$ cat src/rtl/wm8731_cfg_sequencer.sv
// WM8731 register-write sequencer: walks the codec init table, then forwards
// single runtime writes, all through one shared I2C master.
module wm8731_cfg_sequencer #(
  parameter logic [7:0] DEV_ADDR   = 8'h34,
  parameter int         GAP_CYCLES = 500,
  parameter int         MAX_RETRY  = 3
) (
  input  logic        clk,
  input  logic        rst,
  input  logic        cfg_start,
  input  logic        wr_req,
  input  logic [6:0]  wr_reg,
  input  logic [8:0]  wr_data,
  output logic        wr_ack,
  output logic        i2c_start,
  output logic [23:0] i2c_word,
  input  logic        i2c_busy,
  input  logic        i2c_done,
  input  logic        i2c_nack,
  output logic        busy,
  output logic        cfg_done,
  output logic        cfg_error
);

  localparam int GW = $clog2(GAP_CYCLES + 1);
  localparam int RW = (MAX_RETRY > 0) ? $clog2(MAX_RETRY + 1) : 1;

  localparam logic [2:0] S_IDLE  = 3'd0;
  localparam logic [2:0] S_LOAD  = 3'd1;
  localparam logic [2:0] S_ISSUE = 3'd2;
  localparam logic [2:0] S_WAIT  = 3'd3;
  localparam logic [2:0] S_GAP   = 3'd4;
  localparam logic [2:0] S_DONE  = 3'd5;
  localparam logic [2:0] S_ERR   = 3'd6;

  logic [2:0]    state;
  logic [3:0]    index;
  logic [RW-1:0] retry;
  logic [GW-1:0] gap_cnt;
  logic          rt;
  logic          pend;

  // {reg[6:0], data[8:0]} per init step; the final entry activates the codec
  function automatic logic [15:0] entry(input logic [3:0] i);
    case (i)
      4'd0:    entry = {7'd15, 9'h000};
      4'd1:    entry = {7'd0,  9'h017};
      4'd2:    entry = {7'd1,  9'h017};
      4'd3:    entry = {7'd2,  9'h079};
      4'd4:    entry = {7'd3,  9'h079};
      4'd5:    entry = {7'd4,  9'h012};
      4'd6:    entry = {7'd5,  9'h000};
      4'd7:    entry = {7'd6,  9'h000};
      4'd8:    entry = {7'd7,  9'h00A};
      4'd9:    entry = {7'd8,  9'h000};
      default: entry = {7'd9,  9'h001};
    endcase
  endfunction

  assign busy = !(state == S_IDLE || state == S_DONE || state == S_ERR);

  always_ff @(posedge clk or posedge rst) begin
    if (rst) begin
      state     <= S_IDLE;
      index     <= '0;
      retry     <= '0;
      gap_cnt   <= '0;
      rt        <= 1'b0;
      pend      <= 1'b0;
      i2c_word  <= '0;
      i2c_start <= 1'b0;
      wr_ack    <= 1'b0;
      cfg_done  <= 1'b0;
      cfg_error <= 1'b0;
    end else begin
      i2c_start <= 1'b0;
      wr_ack    <= 1'b0;
      case (state)
        S_IDLE, S_DONE, S_ERR: begin
          if (cfg_start) begin
            state     <= S_LOAD;
            index     <= '0;
            retry     <= '0;
            pend      <= 1'b0;
            rt        <= 1'b0;
            cfg_done  <= 1'b0;
            cfg_error <= 1'b0;
          end else if (state == S_DONE && wr_req && !wr_ack) begin
            // the wr_ack cycle still sees the old request level
            state <= S_LOAD;
            rt    <= 1'b1;
            retry <= '0;
            pend  <= 1'b0;
          end
        end
        S_LOAD: begin
          i2c_word <= rt ? {DEV_ADDR, wr_reg, wr_data}
                         : {DEV_ADDR, entry(index)};
          state    <= S_ISSUE;
        end
        S_ISSUE: begin
          if (!i2c_busy) begin
            i2c_start <= 1'b1;
            state     <= S_WAIT;
          end
        end
        S_WAIT: begin
          if (i2c_done) begin
            if (!i2c_nack) begin
              retry   <= '0;
              pend    <= 1'b0;
              gap_cnt <= '0;
              state   <= S_GAP;
            end else if (retry < RW'(MAX_RETRY)) begin
              retry   <= retry + RW'(1);
              pend    <= 1'b1;
              gap_cnt <= '0;
              state   <= S_GAP;
            end else if (rt) begin
              retry     <= '0;
              cfg_error <= 1'b1;
              state     <= S_DONE;
            end else begin
              retry     <= '0;
              cfg_error <= 1'b1;
              cfg_done  <= 1'b0;
              state     <= S_ERR;
            end
          end
        end
        S_GAP: begin
          if (gap_cnt == GW'(GAP_CYCLES - 1)) begin
            gap_cnt <= '0;
            if (pend) begin
              pend  <= 1'b0;
              state <= S_LOAD;
            end else if (rt) begin
              wr_ack <= 1'b1;
              state  <= S_DONE;
            end else if (index == 4'd10) begin
              cfg_done <= 1'b1;
              state    <= S_DONE;
            end else begin
              index <= index + 4'd1;
              state <= S_LOAD;
            end
          end else begin
            gap_cnt <= gap_cnt + GW'(1);
          end
        end
        default: state <= S_IDLE;
      endcase
    end
  end

endmodule

$ cat config.mk
export PLATFORM = ihp-sg13g2
export DESIGN_NAME = wm8731_cfg_sequencer
export DESIGN_NICKNAME = d
export VERILOG_FILES = /design/src/rtl/wm8731_cfg_sequencer.sv
export SDC_FILE = /design/constraint.sdc
export NUM_CORES = 1
export LEC_CHECK = 0
export CAP_MARGIN = 20
export CORE_MARGIN = 20
export CORE_UTILIZATION = 35
export CTS_CLUSTER_DIAMETER = 50
export CTS_CLUSTER_SIZE = 6
export DETAILED_ROUTE_END_ITERATION = 16
export DONT_BUFFER_PORTS = 1
export GPL_TIMING_DRIVEN = 0
export SETUP_SLACK_MARGIN = 0.15
export SYNTH_ARGS = -nofsm -noshare
export SYNTH_HDL_FRONTEND = slang
export SYNTH_SLANG_ARGS = --single-unit
$ cat constraint.sdc
create_clock -name clk -period 1.5 [get_ports clk]
set_input_delay 0.075 -clock clk [delete_from_list [all_inputs] [get_ports clk]]
set_output_delay 0.075 -clock clk [all_outputs]
set_load 0.005 [all_outputs]
==> flow_summary.json, run 1 <==
{
  "status": "finished clean",
  "wire_per_inst_um": 26.92,
  "ys_warn_count": 1,
  "path_clk_slew_ns": 0.05,
  "timing.rr.end": "cfg_done",
  "drt_iter0_drc": 149,
  "metal2_length_um": 4907,
  "drcViolationCount": 0,
  "placed_area_um2": 4532,
  "ys_seq_elements": 41,
  "top_layer_used": "Metal4",
  "dr_total_vias": 2194,
  "critPathRequiredTime_ns": 1.63,
  "worst-setup-path-type": "reg -> reg",
  "ant_nets": 0,
  "timing.fmax_mhz": 775.8,
  "antenna_found_initial": 0,
  "numClockSinks": 41,
  "drive_above_1_share_pct": 11.93,
  "hpwlAfterDp_um": 7030,
  "maxSlewViolCount": 0,
  "area_growth_pct": 17.32,
  "slew_headroom_pct": 88.23,
  "globalRouteOverflowTotal": 0,
  "io_buffers": 0,
  "path_max_fanout": 8,
  "initial_core_util_pct": 36.95,
  "ys_types": 38,
  "tightest_slew_ns": 0.2952,
  "hold_slack_ns": 0.02557,
  "netlist.area_leader.share_pct": 46.32,
  "clock_path_buffers": 2,
  "syn_avg_cell_area_um2": 15.54,
  "yosysSeqAreaShare_pct": 46.32,
  "r2r_cells": 9,
  "cp.arrival_ns": 1.42,
  "holdPathEnd": "i2c_word[10]",
  "die_w_um": 151.3,
  "synth_cells": 279,
  "fin_nets": 370,
  "chipHeight_um": 151.3,
  "design_area_um2": 5088,
  "post-synth-top-area-cell": "dfrbpq_1",
  "gp_congestion": 0.5584,
  "final.min_clock_period_ns": 1.289,
  "hold_violations": 0,
  "num_io_pins": 52,
  "crit_path_start_kind": "register",
  "power.leakage_nw": 440.5,
  "setup_slack_ns": 0.2111,
  "crit_path_end_kind": "register",
  "synthMostInstantiatedCell": "o21ai_1",
  "cts_htree_levels": 3,
  "grt_start_max_net_pins": 9,
  "drv_fanout": 0,
  "drv_cap": 0,
  "tap_cells": 0,
  "ir_drop_mv": 7.718,
  "hold_start": "wr_reg[1]",
  "numCtsBuffers": 9,
  "dr_wl_metal3_um": 4355,
  "clock_latency_ns": 0.24,
  "grt_pass1_wl_um": 14730,
  "dp_worst_setup_slack_ns": -0.01132,
  "vias_per_cell": 6.233,
  "die_area_um2": 22890,
  "drt_pre_antenna_iters": 4,
  "rr_startpoint": "state[0]",
  "wirelength_um": 9475,
  "cts_root_buf": "buf_4",
  "skew_ns": 0.009149,
  "fp.coreArea_um2": 11740,
  "synth_area_leaders": "dfrbpq_1 46%, o21ai_1 8.8%, nand2_1 5.9%",
  "metal4_length_um": 212,
  "powerDensity_nw_per_um2": 752.4,
  "period_share_pct": 85.93,
  "grt_pass1_vias": 2242,
  "yosys_most_used_dff": "dfrbpq_1",
  "grtUsageTotal_pct": 5.615,
  "synth_area_um2": 4336,
  "rsz0062_at_grt": "no",
  "hold_depth": 3,
  "power_mw": 3.828,
  "yosys-top-cells-count": "42 x o21ai_1, 41 x dfrbpq_1, 35 x nand2_1",
  "num_antenna_cells": 0,
  "final_core_util_pct": 43.35,
  "rrSetupSlack_ns": 0.21,
  "finalSetupViolCount": 0,
  "cts_tree": "built",
  "hold_class": "in -> reg",
  "rows": 28
}
[stage by stage]
step | std cells | TNS (ns)
2_1_floorplan | 283 | 0
3_3_place_gp | 283 | 0
3_5_place_dp | 306 | -0.01132
4_1_cts | 346 | 0
5_1_grt | 352 | 0
6_report | 352 | 0
[worst max path at each step]
stage                          start          end  slack (ns)  cells after the start
after CTS                   state[0]  i2c_word[9]        0.16                      7
final                       state[0]     cfg_done        0.21                      9
after floorplan           gap_cnt[4]     index[3]        0.41                      6
after global routing        state[0]     cfg_done        0.14                      9
after global placement           rst    cfg_error        0.21                      1
after detailed placement    state[0]   gap_cnt[8]       -0.01                      9
[report_power, final]
group | switching [mW] | total [mW] | internal (mW)
Sequential | 0.157 | 2.05 | 1.89
Combinational | 0.724 | 1.27 | 0.549
Clock | 0.270 | 0.505 | 0.234
Total | 1.15 | 3.83 | 2.68
[repair_timing]
item / CTS / global route
setup buffers: 11 / 6
endpoints found under the setup margin: 30 / 32
gates resized for setup: 6 / 8
pin swaps: 3 / 7
hold endpoints to repair: 13 / 0
hold buffers: 13 / 0
[cell families after synthesis]
family / after synthesis / synth area share (%)
AND/OR/NAND/NOR: 114 / 24.81
AO/OA/AOI/OAI: 71 / 16.06
flip-flops: 41 / 46.32
buffers and inverters: 37 / 7.113
XOR/XNOR: 9 / 3.013
multiplexers: 6 / 2.511
other: 1 / 0.1674
[sequential cells by signal, indices dropped and copies added, names as in the netlist]
register	count
pend	1
retry	2
state	3
cfg_error	1
i2c_word	17
i2c_start	1
index	4
gap_cnt	9
cfg_done	1
wr_ack	1
rt	1
[placed cells by master (no fill, tap or decap), types with 8 or more instances in the layout]
master,n
buf_1,47
o21ai_1,42
dfrbpq_1,38
nand2_1,33
inv_1,21
buf_4,16
a21oi_1,13
dlygate4sd3_1,13
nand3_1,11
nor2_1,10
nor3_1,8
[critical path: stages, from the launching register on]
cell      delay [ns]
dfrbpq_1        0.19
buf_8           0.07
buf_4           0.10
nor2b_2         0.04
and2_1          0.09
buf_4           0.08
buf_2           0.12
a221oi_1        0.20
nand3_1         0.14
a21o_1          0.15
[routing by layer]
layer / up-vias / GRT usage [%]
Metal5: - / 0
Metal4: 0 / 0
Metal3: 43 / 9.224
Metal1: 1144 / -
Metal2: 1007 / 13.76
[final cells by class]
cell class | count | area [µm²]
multi-input combinational | 200 | 2027
inverter | 14 | 76.20
clock inverter | 7 | 38.10
fill | 728 | 6648
buffer | 23 | 232.2
tie | 5 | 36.29
clock buffer | 9 | 130.6
sequential | 41 | 2014
timing repair buffer | 53 | 533.4
Power figures use the tool's default switching activity.
==> run 2: changes to the inputs <==
Settings changed: BUFFER_PORTS_ARGS from default to -buffer_cell sg13g2_buf_2, DONT_BUFFER_PORTS 1 to default, SLEW_MARGIN from default to 10.
==> flow_summary.json, run 2 (synthesis gave the netlist of run 1 again) <==
{
  "crit_path_start_kind": "register",
  "wirelength_um": 9309,
  "cts_root_buf": "buf_4",
  "metal2_length_um": 4842,
  "dr_wl_metal3_um": 4319,
  "maxSlewViolCount": 0,
  "hold_class": "in -> reg",
  "rows": 28,
  "drive_above_1_share_pct": 24.02,
  "dr_total_vias": 2253,
  "worst-setup-path-type": "reg -> reg",
  "finalSetupViolCount": 0,
  "drv_fanout": 0,
  "initial_core_util_pct": 36.95,
  "tap_cells": 0,
  "power_mw": 3.947,
  "metal4_length_um": 148,
  "placed_cells": 352,
  "ir_drop_mv": 6.212,
  "path_max_fanout": 6,
  "power.leakage_nw": 424.3,
  "final.min_clock_period_ns": 1.297,
  "period_share_pct": 86.44,
  "path_clk_slew_ns": 0.05,
  "gp_congestion": 0.5587,
  "cts_htree_levels": 3,
  "drt_pre_antenna_iters": 4,
  "ant_nets": 0,
  "worstPathCellList": "nand4_1, nor3_2, nor2_2, buf_2, or4_1, a22oi_1",
  "drcViolationCount": 0,
  "rsz0062_at_grt": "yes",
  "antenna_found_initial": 0,
  "skew_ns": 0.005360,
  "io_buffers": 46,
  "wire_per_inst_um": 24.31,
  "clock_latency_ns": 0.23,
  "fin_nets": 401,
  "top_regs": "i2c_word (17), gap_cnt (9), index (4)",
  "grt_pass1_vias": 2235,
  "grt_start_max_net_pins": 9,
  "powerDensity_nw_per_um2": 743.4,
  "largest_register": "i2c_word",
  "final_cells": 383,
  "hpwlAfterDp_um": 7109,
  "hold_violations": 0,
  "globalRouteOverflowTotal": 0,
  "tightest_slew_ns": 0.3153,
  "largest_reg_flops": 17,
  "cts_tree": "built",
  "num_io_pins": 52,
  "cpLargestDelayFamily": "simple AND/OR/NAND/NOR gates",
  "drv_cap": 0,
  "vias_per_cell": 5.883,
  "numCtsBuffers": 9,
  "clock_path_buffers": 2,
  "final_core_util_pct": 45.24,
  "status": "finished clean",
  "crit_buf_inv": 1,
  "slew_headroom_pct": 87.42,
  "chipHeight_um": 151.3,
  "grtUsageTotal_pct": 5.418,
  "cp.arrival_ns": 1.40,
  "timing.fmax_mhz": 771.3,
  "die_w_um": 151.3,
  "num_antenna_cells": 0,
  "area_growth_pct": 22.43,
  "drt_iter0_drc": 151,
  "numClockSinks": 41,
  "final_cell_mix": "56 x buf_2, 42 x o21ai_1, 40 x buf_1",
  "fp.coreArea_um2": 11740,
  "grt_pass1_wl_um": 14180,
  "cpMaxStageDelayCell": "dfrbpq_1",
  "critPathRequiredTime_ns": 1.61,
  "die_area_um2": 22890,
  "slowest_delay_ns": 0.23,
  "mostFrequentLayoutCell": "buf_2",
  "crit_path_end_kind": "register"
}
[run 2: cell types whose count changed in the layout (fill, tap and decap cells not counted), sizes merged]
cell and change:
dlygate4sd3 -12, buf +43
[run 2: path summary, 6_finish.rpt]
path	slack [ns]	startpoint	depth (start not counted)	endpoint
min in group asynchronous	0.16	rst	3	index[0]
worst max register to register	0.20	gap_cnt[4]	6	pend
worst min register to register	0.29	i2c_word[6]	2	i2c_word[6]
worst max-delay path	0.20	gap_cnt[4]	6	pend
max in group asynchronous	0.74	rst	5	gap_cnt[4]
worst min-delay path	0.02	wr_reg[4]	3	i2c_word[13]
[run 2: layout make-up]
class | instances | area (µm²)
multi-input cells | 200 | 2038
plain buffers | 23 | 232.2
clock inverters | 7 | 38.10
repair buffers | 84 | 745.7
inverters | 14 | 76.20
clock buffers | 9 | 130.6
flip-flops and latches | 41 | 2012
fillers | 730 | 6427
tie cells | 5 | 36.29
[run 2: worst register-to-register path: cells and delay by family (launching register included)]
family                 cells  stage delay (ns)
AO/OA/AOI/OAI              1             0.08
buffers and inverters      1             0.11
AND/OR/NAND/NOR            4             0.75
flip-flops                 1             0.23
[run 2: report_power, final]
part,total (mW),switching [mW],internal [mW]
clock,0.502,0.267,0.235
combinational,1.43,0.786,0.648
sequential,2.01,0.118,1.89
total,3.95,1.17,2.77
[run 2: repair_timing]
| item | 4_1_cts | 5_1_grt |
|---|---|---|
| cloned | 0 | 0 |
| pin swaps | 2 | 7 |
| endpoints found under the hold margin | 1 | 0 |
| setup buffers | 7 | 7 |
| resized for setup | 6 | 11 |
| endpoints found under the setup margin | 29 | 33 |
| hold buffers | 1 | 0 |
[run 2: metrics by stage]
| stage | TNS, ns | setup slack (ns) | hold WS (ns) | cell area, µm² |
|---|---|---|---|---|
| floorplan | 0 | 0.4116 | 0.1313 | 4365 |
| global placement | 0 | 0.1291 | 0.2023 | 4783 |
| detailed placement | -0.03554 | -0.03554 | 0.2003 | 4950 |
| CTS | 0 | 0.1632 | 0.009806 | 5202 |
| global route | 0 | 0.1477 | 0.001629 | 5309 |
| finish | 0 | 0.2034 | 0.02359 | 5309 |
[run 2: metal layers]
layer / global-route usage, % / vias up / share of wire [%]
Metal2: 13.32 / 1015 / 52
Metal1: - / 1203 / -
Metal4: 0 / 0 / 1.6
Metal3: 8.865 / 35 / 46
Metal5: 0 / - / 0
